<file path="src/rtl/vga_pkg.sv">
// vga_pkg: 640x480 timing constants, colour and status types for the floor renderer
package vga_pkg;
  localparam int H_ACTIVE = 640;
  localparam int V_ACTIVE = 480;
  localparam int V_FP = 10;
  localparam int V_SYNC = 2;
  localparam int V_BP = 33;
  localparam int V_TOTAL = V_ACTIVE + V_FP + V_SYNC + V_BP;
  typedef struct packed {
    logic [3:0] r;
    logic [3:0] g;
    logic [3:0] b;
  } rgb_t;
  typedef struct packed {
    logic [3:0] floor;
    logic door;
    logic up;
    logic dn;
  } status_t;
  localparam rgb_t C_BLACK = 12'h000;
  localparam rgb_t C_CUR = 12'h0F0;
  localparam rgb_t C_DOOR = 12'hFF0;
  localparam rgb_t C_IDLE = 12'h444;
  localparam rgb_t C_LIT = 12'hFFF;
  localparam rgb_t C_DIM = 12'h222;
endpackage

</file>
<file path="src/rtl/vga_cell_tracker.sv">
// vga_cell_tracker: follows which floor cell and cell line the beam is on without dividing pix_y
module vga_cell_tracker import vga_pkg::*; #(
  parameter int NUM_FLOORS = 8,
  parameter int CELL_H = 60
) (
  input  logic       clk,
  input  logic       reset,
  input  logic [9:0] pix_x,
  input  logic [9:0] pix_y,
  output logic [3:0] cell_idx,
  output logic       gap,
  output logic       below_cells
);
  localparam int LW = CELL_H > 1 ? $clog2(CELL_H) : 1;
  logic [LW-1:0] cell_line;
  always_ff @(posedge clk)
    if (reset) begin
      cell_idx <= 4'(NUM_FLOORS - 1);
      cell_line <= '0;
    end else if (pix_x == 10'(H_ACTIVE)) begin
      if (pix_y == 10'(V_TOTAL - 1)) begin
        cell_idx <= 4'(NUM_FLOORS - 1);
        cell_line <= '0;
      end else if (cell_line == LW'(CELL_H - 1)) begin
        cell_line <= '0;
        cell_idx <= cell_idx == 4'd0 ? cell_idx : cell_idx - 4'd1;
      end else begin
        cell_line <= cell_line + LW'(1);
      end
    end
  assign gap = cell_line == LW'(CELL_H - 1);
  assign below_cells = pix_y >= 10'(NUM_FLOORS * CELL_H);
endmodule

</file>
<file path="src/rtl/vga_floor_renderer.sv">
// vga_floor_renderer: draws the elevator floor column and direction boxes, 2-cycle aligned with syncs
module vga_floor_renderer import vga_pkg::*; #(
  parameter int NUM_FLOORS = 8,
  parameter int CELL_H = 60,
  parameter int COL_X0 = 280,
  parameter int COL_W = 80,
  parameter int ARROW_X0 = 400,
  parameter int ARROW_W = 40,
  parameter int BLINK_LOG2 = 5
) (
  input  logic       clk,
  input  logic       reset,
  input  logic [9:0] pix_x,
  input  logic [9:0] pix_y,
  input  logic       video_active,
  input  logic       hsync_in,
  input  logic       vsync_in,
  input  logic       status_valid,
  input  logic [3:0] floor_num,
  input  logic       door_open,
  input  logic       dir_up,
  input  logic       dir_down,
  output logic       hsync,
  output logic       vsync,
  output logic [3:0] red,
  output logic [3:0] green,
  output logic [3:0] blue
);
  status_t inc, pend, disp;
  logic [BLINK_LOG2-1:0] frame_cnt;
  logic legal, boundary, gap, below_cells;
  logic [3:0] cell_idx, s1_idx;
  logic s1_col, s1_up, s1_dn, s1_gap, s1_below, s1_act, s1_hs, s1_vs;
  rgb_t c, px;
  vga_cell_tracker #(.NUM_FLOORS(NUM_FLOORS), .CELL_H(CELL_H)) u_tracker (
    .clk(clk),
    .reset(reset),
    .pix_x(pix_x),
    .pix_y(pix_y),
    .cell_idx(cell_idx),
    .gap(gap),
    .below_cells(below_cells)
  );
  assign inc = {floor_num, door_open, dir_up, dir_down};
  assign legal = status_valid && {1'b0, floor_num} < 5'(NUM_FLOORS);
  assign boundary = pix_x == 10'd0 && pix_y == 10'(V_ACTIVE);
  // display only changes in vertical blank, so a frame is never drawn from mixed status
  always_ff @(posedge clk)
    if (reset) begin
      pend <= '0;
      disp <= '0;
      frame_cnt <= '0;
    end else begin
      if (legal) pend <= inc;
      if (boundary) begin
        disp <= legal ? inc : pend;
        frame_cnt <= frame_cnt + BLINK_LOG2'(1);
      end
    end
  always_ff @(posedge clk)
    if (reset) begin
      {s1_col, s1_up, s1_dn, s1_gap, s1_below, s1_act} <= '0;
      s1_idx <= '0;
      s1_hs <= 1'b1;
      s1_vs <= 1'b1;
    end else begin
      s1_col <= pix_x >= 10'(COL_X0) && pix_x < 10'(COL_X0 + COL_W);
      s1_up <= pix_x >= 10'(ARROW_X0) && pix_x < 10'(ARROW_X0 + ARROW_W) && cell_idx == 4'(NUM_FLOORS - 1);
      s1_dn <= pix_x >= 10'(ARROW_X0) && pix_x < 10'(ARROW_X0 + ARROW_W) && cell_idx == 4'd0;
      s1_gap <= gap;
      s1_below <= below_cells;
      s1_idx <= cell_idx;
      s1_act <= video_active;
      s1_hs <= hsync_in;
      s1_vs <= vsync_in;
    end
  always_comb
    c = !s1_act || s1_gap || s1_below ? C_BLACK :
        s1_col && s1_idx == disp.floor ? (disp.door && frame_cnt[BLINK_LOG2-1] ? C_DOOR : C_CUR) :
        s1_col ? C_IDLE :
        s1_up ? (disp.up ? C_LIT : C_DIM) :
        s1_dn ? (disp.dn ? C_LIT : C_DIM) : C_BLACK;
  always_ff @(posedge clk)
    if (reset) begin
      px <= C_BLACK;
      hsync <= 1'b1;
      vsync <= 1'b1;
    end else begin
      px <= c;
      hsync <= s1_hs;
      vsync <= s1_vs;
    end
  assign red = px.r;
  assign green = px.g;
  assign blue = px.b;
endmodule

</file>
<file path="config.mk">
export PLATFORM = ihp-sg13g2
export DESIGN_NAME = vga_floor_renderer
export DESIGN_NICKNAME = d
export VERILOG_FILES = /design/src/rtl/vga_pkg.sv /design/src/rtl/vga_cell_tracker.sv /design/src/rtl/vga_floor_renderer.sv
export SDC_FILE = /design/constraint.sdc
export NUM_CORES = 1
export LEC_CHECK = 0
export BUFFER_PORTS_ARGS = -buffer_cell sg13g2_buf_2
export CELL_PAD_IN_SITES_DETAIL_PLACEMENT = 1
export CELL_PAD_IN_SITES_GLOBAL_PLACEMENT = 2
export CORE_MARGIN = 22
export CORE_UTILIZATION = 33
export DETAILED_ROUTE_END_ITERATION = 12
export GPL_TIMING_DRIVEN = 0
export PLACE_DENSITY_LB_ADDON = 0.1
export SYNTH_ARGS = -nofsm -noshare
export SYNTH_HDL_FRONTEND = slang
export SYNTH_HIERARCHICAL = 1
export SYNTH_SLANG_ARGS = --single-unit
</file>
<file path="constraint.sdc">
create_clock -name clk -period 1.6 [get_ports clk]
set_clock_uncertainty 0.2 [all_clocks]
set_input_delay 0 -clock clk [delete_from_list [all_inputs] [get_ports clk]]
set_output_delay 0 -clock clk [all_outputs]
set_load 0.005 [all_outputs]
</file>
==> flow_summary.yaml, run 1 <==
power_and_ir_drop:
  p_switching_uw: 356.1
  p_leak_nw: 456.3
  p_comb_share_pct: 7.0
  power_density_nw_per_um2: 373.2
  peakVddDrop_uv: 4431
  clock_power_share_pct: 20.5
  netSwitchingFraction_pct: 14.74
  total_power_mw: 2.415
  p_int_mw: 2.059
  p_seq_share_pct: 72.5
floorplan:
  die_w_um: 162.5
  core-area_um2: 13840
  die_h_um: 162.5
  die_area_um2: 26410
  row_count: 31
  ios: 47
  tap_cells: 0
  start_util_pct: 33.50
worst_setup_path:
  path_class: "input port to flip-flop"
  rrSetupSlack_ns: 0.17
  worstPathRequired_ns: 1.49
  r2r_end: "red[2]"
  critPathArrivalTime_ns: 1.43
  r2r-start: "s1_act"
  crit_path_max_fanout: 8
  setup.worst_path.start_class: "input port"
  r2r.worst_path.cells: 5
  crit_path_end_kind: "flip-flop"
  startpoint: "pix_x[1]"
  crit_path_end: "u_tracker/cell_line[5]"
layout:
  area_growth_pct: 39.61
  drive_above_1_share_pct: 14.62
  n_antenna_cell: 0
  num-nets-final: 462
clock_network:
  clkTransAtPathRegs_ns: 0.05
  cts_tree: "built"
  clockRootBuffer: "buf_4"
  clockBufferDepth: 2
  htree_levels: 3
  clock_sinks: 52
  numCtsBuffers: 9
  clock_latency_ns: 0.23
timing:
  hold_ws_ns: -0.03330
  relSlewSlack_pct: 88.03
  tns_ns: 0
  hold_viol: 1
  slew_viol_final: 0
  fanout_violations: 0
  max_freq_mhz: 651.9
  timing.final.crit_share_pct: 95.88
  finalCriticalPeriod_ns: 1.534
  fin_ws_ns: 0.06594
  worstMarginPinSlew_ns: 0.3002
  rsz0062_at_grt: "no"
  setup_viol: 0
place:
  place_hpwl_um: 7083
  gp_routability_congestion: 0.5447
  dpl_worst_slack_ns: 0.04475
  numPortBuffers: 46
routing:
  drtPass1Iterations: 4
  vias: 2285
  wl_per_cell_um: 22.45
  vias_per_cell: 5.302
  antenna_left: 0
  first_iter_violations: 83
  wl_um: 9677
  detail_route.drc_violations: 0
run_status:
  failed_checks: "negative hold slack"
  status: "finished, violations left"
yosys:
  synth.distinct_cells: 30
  synth_area_um2: 4636
  synth_comb_area_leader: "simple AND/OR/NAND/NOR gates"
  synth_xor_area_share_pct: 1.252
  yosys_warnings: 4
  yosysSeqAreaShare_pct: 54.95
  synth_simple_gate_area_share_pct: 27.87
  synth_cells: 263
  syn_area_per_cell_um2: 17.63
  muxShareOfSynthArea_pct: 4.697
  synth_seq_cells: 52
  synth-compound-area-share_pct: 7.199
job:
  drv_cap: 0
global_routing:
  track_usage_pct: 5.223
  grt_antenna_before_repair: 0
  grt_pass1_wl_um: 15690
  grt_max_degree: 9
  overflow: 0
  grt_pass1_vias: 2472
worst_hold_path:
  min_path_type: "input port to flip-flop"
## how the worst min path moves through the flow
stage	endpoint	cells after the start	start
2_1_floorplan	s1_col	1	pix_x[7]
3_3_place_gp	s1_act	2	video_active
3_5_place_dp	s1_act	2	video_active
4_1_cts	u_tracker/cell_line[4]	5	pix_x[8]
5_1_grt	u_tracker/cell_line[4]	5	pix_x[8]
6_report	u_tracker/cell_line[4]	5	pix_x[8]
## per-layer routing
metal | wire, µm | up-vias | track usage (%)
Metal2 | 5238 | 1018 | 13.27
Metal1 | - | 1245 | -
Metal5 | 0 | - | 0
Metal4 | 98 | 0 | 0
Metal3 | 4340 | 22 | 8.224
## synthesized netlist by cell type
cell type / number / share of area (%)
a21o_1: 2 / 0.55
a21oi_1: 16 / 3.1
a221oi_1: 4 / 1.3
a22oi_1: 3 / 0.70
and2_1: 5 / 0.98
and3_1: 1 / 0.27
and4_1: 3 / 0.94
buf_1: 10 / 1.6
buf_2: 1 / 0.20
buf_4: 1 / 0.31
dfrbpq_1: 52 / 55
inv_1: 14 / 1.6
mux2_1: 12 / 4.7
nand2_1: 20 / 3.1
nand2b_1: 6 / 1.2
nand3_1: 7 / 1.4
nand3b_1: 4 / 1.1
nand4_1: 10 / 2.3
nor2_1: 16 / 2.5
nor2b_1: 23 / 4.5
nor3_1: 7 / 1.4
nor3_2: 1 / 0.35
nor4_1: 14 / 3.3
nor4_2: 2 / 0.94
o21ai_1: 8 / 1.6
or2_1: 9 / 1.8
or3_1: 1 / 0.27
or4_1: 5 / 1.6
tiehi: 2 / 0.31
xor2_1: 4 / 1.3
## power groups by stage
stage	registers (mW)	clock network (mW)	logic [mW]
3_3_place_gp	1.78	0	0.101
5_1_grt	1.75	0.570	0.186
6_report	1.75	0.496	0.168
2_1_floorplan	1.78	0	0.0514
4_1_cts	1.75	0.529	0.167
3_5_place_dp	1.78	0	0.106
## stage by stage
step	area, µm²	util [%]	hold slack, ns	cells
finish	6472	46.77	-0.03330	431
global route	6472	46.77	-0.03551	431
CTS	6450	46.62	-0.04193	431
detailed placement	5481	39.61	-0.04499	368
global placement	5416	39.14	-0.04451	359
floorplan	4999	-	-0.1386	313
## timing repair
item                       CTS  global route
setup endpoints to repair    0            11
setup buffers                0             1
gates resized for setup      0             2
hold endpoints to repair    40             2
hold buffers                50             1
## critical path: stages
cell           delay (ns)
dlygate4sd3_1        0.36
buf_2                0.08
nor2_1               0.15
nand4_1              0.20
buf_4                0.13
buf_1                0.15
or4_1                0.21
a221oi_1             0.15
## layout make-up
cell class                      instances  area [µm²]
Buffer                                 12       96.16
Clock buffer                            9       130.6
Clock inverter                          4       21.77
Fill cell                             961        7365
Inverter                               14       76.20
Multi-Input combinational cell        183        1916
Sequential cell                        52        2547
Tie cell                               52       377.4
Timing Repair Buffer                  105        1306
## registers in the layout (all words and copies together), names as in the netlist, 3 cells and up
register	count
u_tracker/cell_idx	4
pend	7
s1_idx	4
green	3
blue	3
red	3
frame_cnt	5
u_tracker/cell_line	6
disp	7
## cell families after synthesis
group	count (synthesis)
flops	52
buf+inv	26
simple gates	134
compound gates	33
other cells	2
mux	12
xor+xnor	4
## cells in the final DEF, fill, tap and decap left out, types with 2 or more instances in the layout
| cell type | instances |
|---|---|
| a21oi_1 | 16 |
| dlygate4sd3_1 | 49 |
| or4_1 | 5 |
| nor4_1 | 13 |
| dfrbpq_1 | 52 |
| tiehi | 52 |
| a221oi_1 | 4 |
| inv_1 | 18 |
| nand3_1 | 7 |
| nand3b_1 | 4 |
| buf_1 | 19 |
| mux2_1 | 12 |
| a22oi_1 | 3 |
| and4_1 | 3 |
| buf_2 | 47 |
| xor2_1 | 4 |
| nand2b_1 | 6 |
| or2_1 | 9 |
| and2_1 | 5 |
| a21o_1 | 2 |
| nor4_2 | 3 |
| nand4_1 | 10 |
| buf_4 | 10 |
| o21ai_1 | 8 |
| nor2b_1 | 23 |
| nor2_1 | 16 |
| nand2_1 | 19 |
| nor3_1 | 7 |
No activity file was read; power rests on OpenSTA's default activity.
==> run 2, diff against run 1 <==
CORE_ASPECT_RATIO = 0.6   (was default)
==> run 2 against run 1 <==
  * The run now ends clean
  * Non-clock buffer count fell by 16
  * Global-route usage grew 0.18 points
  * Worst setup slack better by 0.0012 ns
  * Critical endpoint is now u_tracker/cell_idx[0]
  * Largest power group unchanged
  * Highest routed layer unchanged
==> flow_summary.yaml, run 2 (same netlist as run 1, synthesis figures left out) <==
timing:
  slew_viol_final: 0
  hold_viol: 0
  worstMarginPinSlew_ns: 0.3115
  rsz0062_at_grt: "no"
  setup_viol: 0
  relSlewSlack_pct: 87.58
  fin_ws_ns: 0.06719
  max_freq_mhz: 652.4
  tns_ns: 0
  hold_ws_ns: 0.006023
  finalCriticalPeriod_ns: 1.533
  timing.final.crit_share_pct: 95.80
  fanout_violations: 0
routing:
  detail_route.drc_violations: 0
  metal2_length_um: 4557
  wl_per_cell_um: 23.66
  wl_metal3_um: 5185
  first_iter_violations: 62
  antenna_left: 0
  vias_per_cell: 5.263
  drtPass1Iterations: 4
  vias: 2184
  wl_um: 9817
  wl_metal4_um: 74
worst_setup_path:
  worstPathRequired_ns: 1.46
  rrSetupSlack_ns: 0.27
  crit_path_max_fanout: 3
  critPathMaxStageDelay_ns: 0.43
  cpMostUsedCell: "dlygate4sd3_1"
  crit_path_end_kind: "flip-flop"
  critPathBufInv: 3
  crit_chain: "dlygate4sd3_1 > buf_2 > nor4_1 > dlygate4sd3_1 > and4_1 > o21ai_1 > nand3b_1"
  setup.worst_path.start_class: "input port"
  cp_slowest_cell: "dlygate4sd3_1"
  critPathArrivalTime_ns: 1.39
  crit_family: "buffers and inverters"
  path_class: "input port to flip-flop"
power_and_ir_drop:
  clock_power_share_pct: 28.3
  p_int_mw: 2.259
  p_comb_share_pct: 5.7
  power_density_nw_per_um2: 424.4
  total_power_mw: 2.666
  peakVddDrop_uv: 3000
  netSwitchingFraction_pct: 15.23
  p_switching_uw: 406.0
  p_leak_nw: 472.9
  p_seq_share_pct: 66.0
global_routing:
  overflow: 0
  track_usage_pct: 5.406
  grt_antenna_before_repair: 0
  grt_max_degree: 9
  grt_pass1_vias: 2537
  grt_pass1_wl_um: 16110
place:
  place_hpwl_um: 7800
  gp_routability_congestion: 0.5508
  dpl_worst_slack_ns: -0.03671
  dp_cells: 368
  placed_cell_area_um2: 5481
  numPortBuffers: 46
layout:
  finish.instance_area_um2: 6281
  top_regs: "disp (7), pend (7), u_tracker/cell_line (6)"
  area_growth_pct: 35.50
  n_antenna_cell: 0
  num-nets-final: 446
  num-fill-cells: 948
  stdcell_count: 415
  drive_above_1_share_pct: 15.18
  final_cell_mix: "dfrbpq_1, tiehi, buf_2"
  fin_util_pct: 45.36
floorplan:
  die_h_um: 135.8
  ios: 47
  core-area_um2: 13850
  start_util_pct: 33.48
  row_count: 24
  die_area_um2: 26760
  die_w_um: 197.0
  tap_cells: 0
clock_network:
  numCtsBuffers: 9
  clkTransAtPathRegs_ns: 0.03
  clock_sinks: 52
  clockBufferDepth: 2
  htree_levels: 3
  clock_latency_ns: 0.18
  cts_tree: "built"
  clockRootBuffer: "buf_8"
run_status:
  status: "completed"
job:
  drv_cap: 0
worst_hold_path:
  min_path_type: "input port to flip-flop"
run 2: changes by cell type in the layout (fill, tap and decap cells not counted):
cell | before | now
dlygate4sd3_1 | 49 | 33
buf_4 | 10 | 1
buf_8 | 1 | 10
buf_1 | 19 | 17
buf_2 | 47 | 49
nand2_1 | 19 | 20
nand2_2 | 1 | 0
nor4_1 | 13 | 14
nor4_2 | 3 | 2
run 2: area by class of cell:
cell class                 instances  area [µm²]  share of cell area (%)
clock inverter                     4       21.77                  0.3466
timing repair buffer              89        1049                   16.70
clock buffer                       9       212.3                   3.380
inverter                          14       76.20                   1.213
sequential                        52        2547                   40.55
buffer                            12       96.16                   1.531
tie                               52       377.4                   6.008
multi-input combinational        183        1901                   30.27
run 2: power by group through the flow:
| stage | combinational, mW | sequential (mW) | clock [mW] |
|---|---|---|---|
| 2_1_floorplan | 0.0514 | 1.78 | 0 |
| 3_3_place_gp | 0.103 | 1.78 | 0 |
| 3_5_place_dp | 0.108 | 1.78 | 0 |
| 4_1_cts | 0.151 | 1.76 | 0.779 |
| 5_1_grt | 0.170 | 1.76 | 0.831 |
| 6_report | 0.152 | 1.76 | 0.754 |
run 2: repair_timing:
action	in CTS	in global routing
endpoints found under the setup margin	0	12
endpoints found under the hold margin	31	0
setup buffers	0	1
hold buffers	33	0
gates resized for setup	0	2
run 2: final timing paths:
check	to	depth (start not counted)	start
worst max-delay path	u_tracker/cell_idx[0]	7	pix_y[5]
worst min-delay path	u_tracker/cell_line[4]	5	pix_x[2]
worst max register to register	u_tracker/cell_line[3]	6	u_tracker/cell_line[0]
worst min register to register	pend[6]	2	pend[6]
run 2: worst min-delay path, cell delays in order:
cell      delay [ns]
buf_2           0.06
nor2_1          0.06
nand4_1         0.06
or4_1           0.09
a221oi_1        0.06
run 2: metal layers:
| layer | part of all wire, % | global-route usage [%] | up-vias |
|---|---|---|---|
| Metal1 | - | - | 1213 |
| Metal2 | 46 | 11.75 | 963 |
| Metal3 | 53 | 10.05 | 8 |
| Metal4 | 0.75 | 0 | 0 |
| Metal5 | 0 | 0 | - |
==> run 3, diff against run 2 <==
CORE_ASPECT_RATIO = 0.8   (was 0.6)
SLEW_MARGIN = 5   (was default)
==> run 3 against run 2 <==
  * The run now ends with negative hold slack unresolved
  * First-iteration DRC count is 24% higher
  * Global-route usage is 0.15 points lower
  * Die area shrank 1.0%
  * Final cell count rose by 2.4%
  * Register-to-register slack got worse by 0.05 ns
  * Worst setup slack about the same
  * Total power down 9.1%
  * Count of clock-buffer cells in the layout unchanged
  * Sequential power about the same
  * Hold slack worse by 0.023 ns
  * Critical path type unchanged
  * Largest cell class unchanged
  * Largest power group unchanged
==> flow_summary.yaml, run 3 (same netlist as run 1, synthesis figures left out) <==
run_status:
  status: "finished, violations left"
  failed_checks: "negative hold slack"
floorplan:
  tap_cells: 0
  die_area_um2: 26480
  core-area_um2: 13470
  start_util_pct: 34.41
  die_h_um: 150.0
  row_count: 27
  die_w_um: 176.5
  ios: 47
timing:
  slew_viol_final: 0
  setup_viol: 0
  hold_ws_ns: -0.01735
  tns_ns: 0
  rsz0062_at_grt: "no"
  relSlewSlack_pct: 86.74
  timing.final.crit_share_pct: 95.77
  hold_viol: 1
  finalCriticalPeriod_ns: 1.532
  max_freq_mhz: 652.6
  fanout_violations: 0
  worstMarginPinSlew_ns: 0.3326
routing:
  metal2_length_um: 5165
  vias_per_cell: 5.089
  antenna_left: 0
  wl_metal3_um: 4665
  wl_metal4_um: 22
  detail_route.drc_violations: 0
  wl_um: 9853
  wl_per_cell_um: 23.18
  first_iter_violations: 77
  drtPass1Iterations: 4
  vias: 2163
worst_setup_path:
  path_class: "input port to flip-flop"
  crit_path_max_fanout: 8
  crit_path_end: "u_tracker/cell_line[5]"
  crit_path_end_kind: "flip-flop"
  crit_chain: "dlygate4sd3_1 > buf_2 > nor2_1 > nand4_1 > buf_4 > buf_1 > or4_1 > a221oi_1"
  cp_slowest_cell: "dlygate4sd3_1"
  setup.worst_path.start_class: "input port"
  critPathMaxStageDelay_ns: 0.36
  r2r_end: "u_tracker/cell_line[5]"
  r2r.worst_path.cells: 5
  worstPathRequired_ns: 1.50
  rrSetupSlack_ns: 0.22
  startpoint: "pix_x[1]"
  critPathArrivalTime_ns: 1.44
  r2r-start: "u_tracker/cell_line[3]"
layout:
  stdcell_count: 425
  finish.instance_area_um2: 6358
  seqCellArea_um2: 2547
  drive_above_1_share_pct: 14.35
  final_cell_mix: "dfrbpq_1, tiehi, buf_2"
  n_antenna_cell: 0
  multi_input_area_um2: 1901
  num-nets-final: 456
  num-fill-cells: 937
  top_regs: "disp (7), pend (7), u_tracker/cell_line (6)"
  area_growth_pct: 37.14
place:
  gp_routability_congestion: 0.5365
  placed_cell_area_um2: 5481
  dp_cells: 368
  place_hpwl_um: 7083
  numPortBuffers: 46
worst_hold_path:
  min_path_type: "input port to flip-flop"
clock_network:
  numCtsBuffers: 9
  clock_sinks: 52
  clockRootBuffer: "buf_4"
  cts.hold.buffers_added: 43
  clkTransAtPathRegs_ns: 0.06
  htree_levels: 3
  cts_tree: "built"
  clock_latency_ns: 0.24
  clockBufferDepth: 2
power_and_ir_drop:
  p_comb_share_pct: 6.6
  power_density_nw_per_um2: 381.1
  clock_power_share_pct: 21.1
  netSwitchingFraction_pct: 15.32
  p_switching_uw: 371.3
  p_seq_share_pct: 72.3
  p_int_mw: 2.051
  peakVddDrop_uv: 3765
  p_leak_nw: 439.3
job:
  drv_cap: 0
global_routing:
  grt_pass1_wl_um: 15700
  grt_pass1_vias: 2471
  grt_antenna_before_repair: 0
  overflow: 0
  track_usage_pct: 5.252
  grt_max_degree: 9
-- run 3: changes by cell type in the layout (fill, tap and decap cells not counted) --
cell and delta:
buf_4 +9, buf_2 -2, buf_8 -9, buf_1 +2, dlygate4sd2_1 +1, dlygate4sd3_1 +9
-- run 3: critical path, delay by kind of cell --
family                 cells  cell delay [ns]
and+or+nand+nor            3             0.56
buffers and inverters      4             0.74
AOI/OAI and AO/OA          1             0.14
-- run 3: how the worst min path moves through the flow --
| stage | start | endpoint | cells after the start |
|---|---|---|---|
| final | pix_x[8] | u_tracker/cell_line[4] | 5 |
| after global routing | pix_x[8] | u_tracker/cell_line[4] | 5 |
| after CTS | pix_x[8] | u_tracker/cell_line[4] | 5 |
| after detailed placement | video_active | s1_act | 2 |
| after global placement | video_active | s1_act | 2 |
| after floorplan | pix_x[7] | s1_col | 1 |
-- run 3: per-stage QoR --
step / power [mW] / utilization (%) / setup WS [ns] / hold slack (ns)
final: 2.423 / 47.19 / 0.06767 / -0.01735
after global routing: 2.508 / 47.19 / 0.01719 / -0.007581
after CTS: 2.448 / 47.03 / 0.02958 / -0.05243
after detailed placement: 1.882 / 40.69 / 0.02495 / -0.04005
after global placement: 1.877 / 40.20 / 0.07429 / -0.04281
after floorplan: 1.827 / - / 0.3922 / -0.1386
-- run 3: power groups by stage --
stage / clock network [mW] / registers, mW / logic (mW)
after floorplan: 0 / 1.78 / 0.0514
after global placement: 0 / 1.78 / 0.101
after detailed placement: 0 / 1.78 / 0.106
after CTS: 0.542 / 1.75 / 0.157
after global routing: 0.583 / 1.75 / 0.177
final: 0.512 / 1.75 / 0.160
-- run 3: what timing repair did --
item                                    CTS  global route
endpoints found under the setup margin    0            10
gates resized for setup                   0             1
endpoints found under the hold margin    38             1
setup buffers                             0             1
-- run 3: final cells by class --
cell class                      instances  share of cell area [%]
Clock buffer                            9                   2.055
Inverter                               14                   1.199
Clock inverter                          4                  0.3425
Timing Repair Buffer                   99                   18.98
Multi-Input combinational cell        183                   29.91
Buffer                                 12                   1.513
Sequential cell                        52                   40.07
Tie cell                               52                   5.936
-- run 3: per-layer routing --
layer / share of wire (%) / GRT usage, % / up-vias
Metal4: 0.22 / 0 / 0
Metal5: 0 / 0 / -
Metal3: 47 / 8.860 / 8
Metal2: 52 / 12.61 / 921
Metal1: - / - / 1234
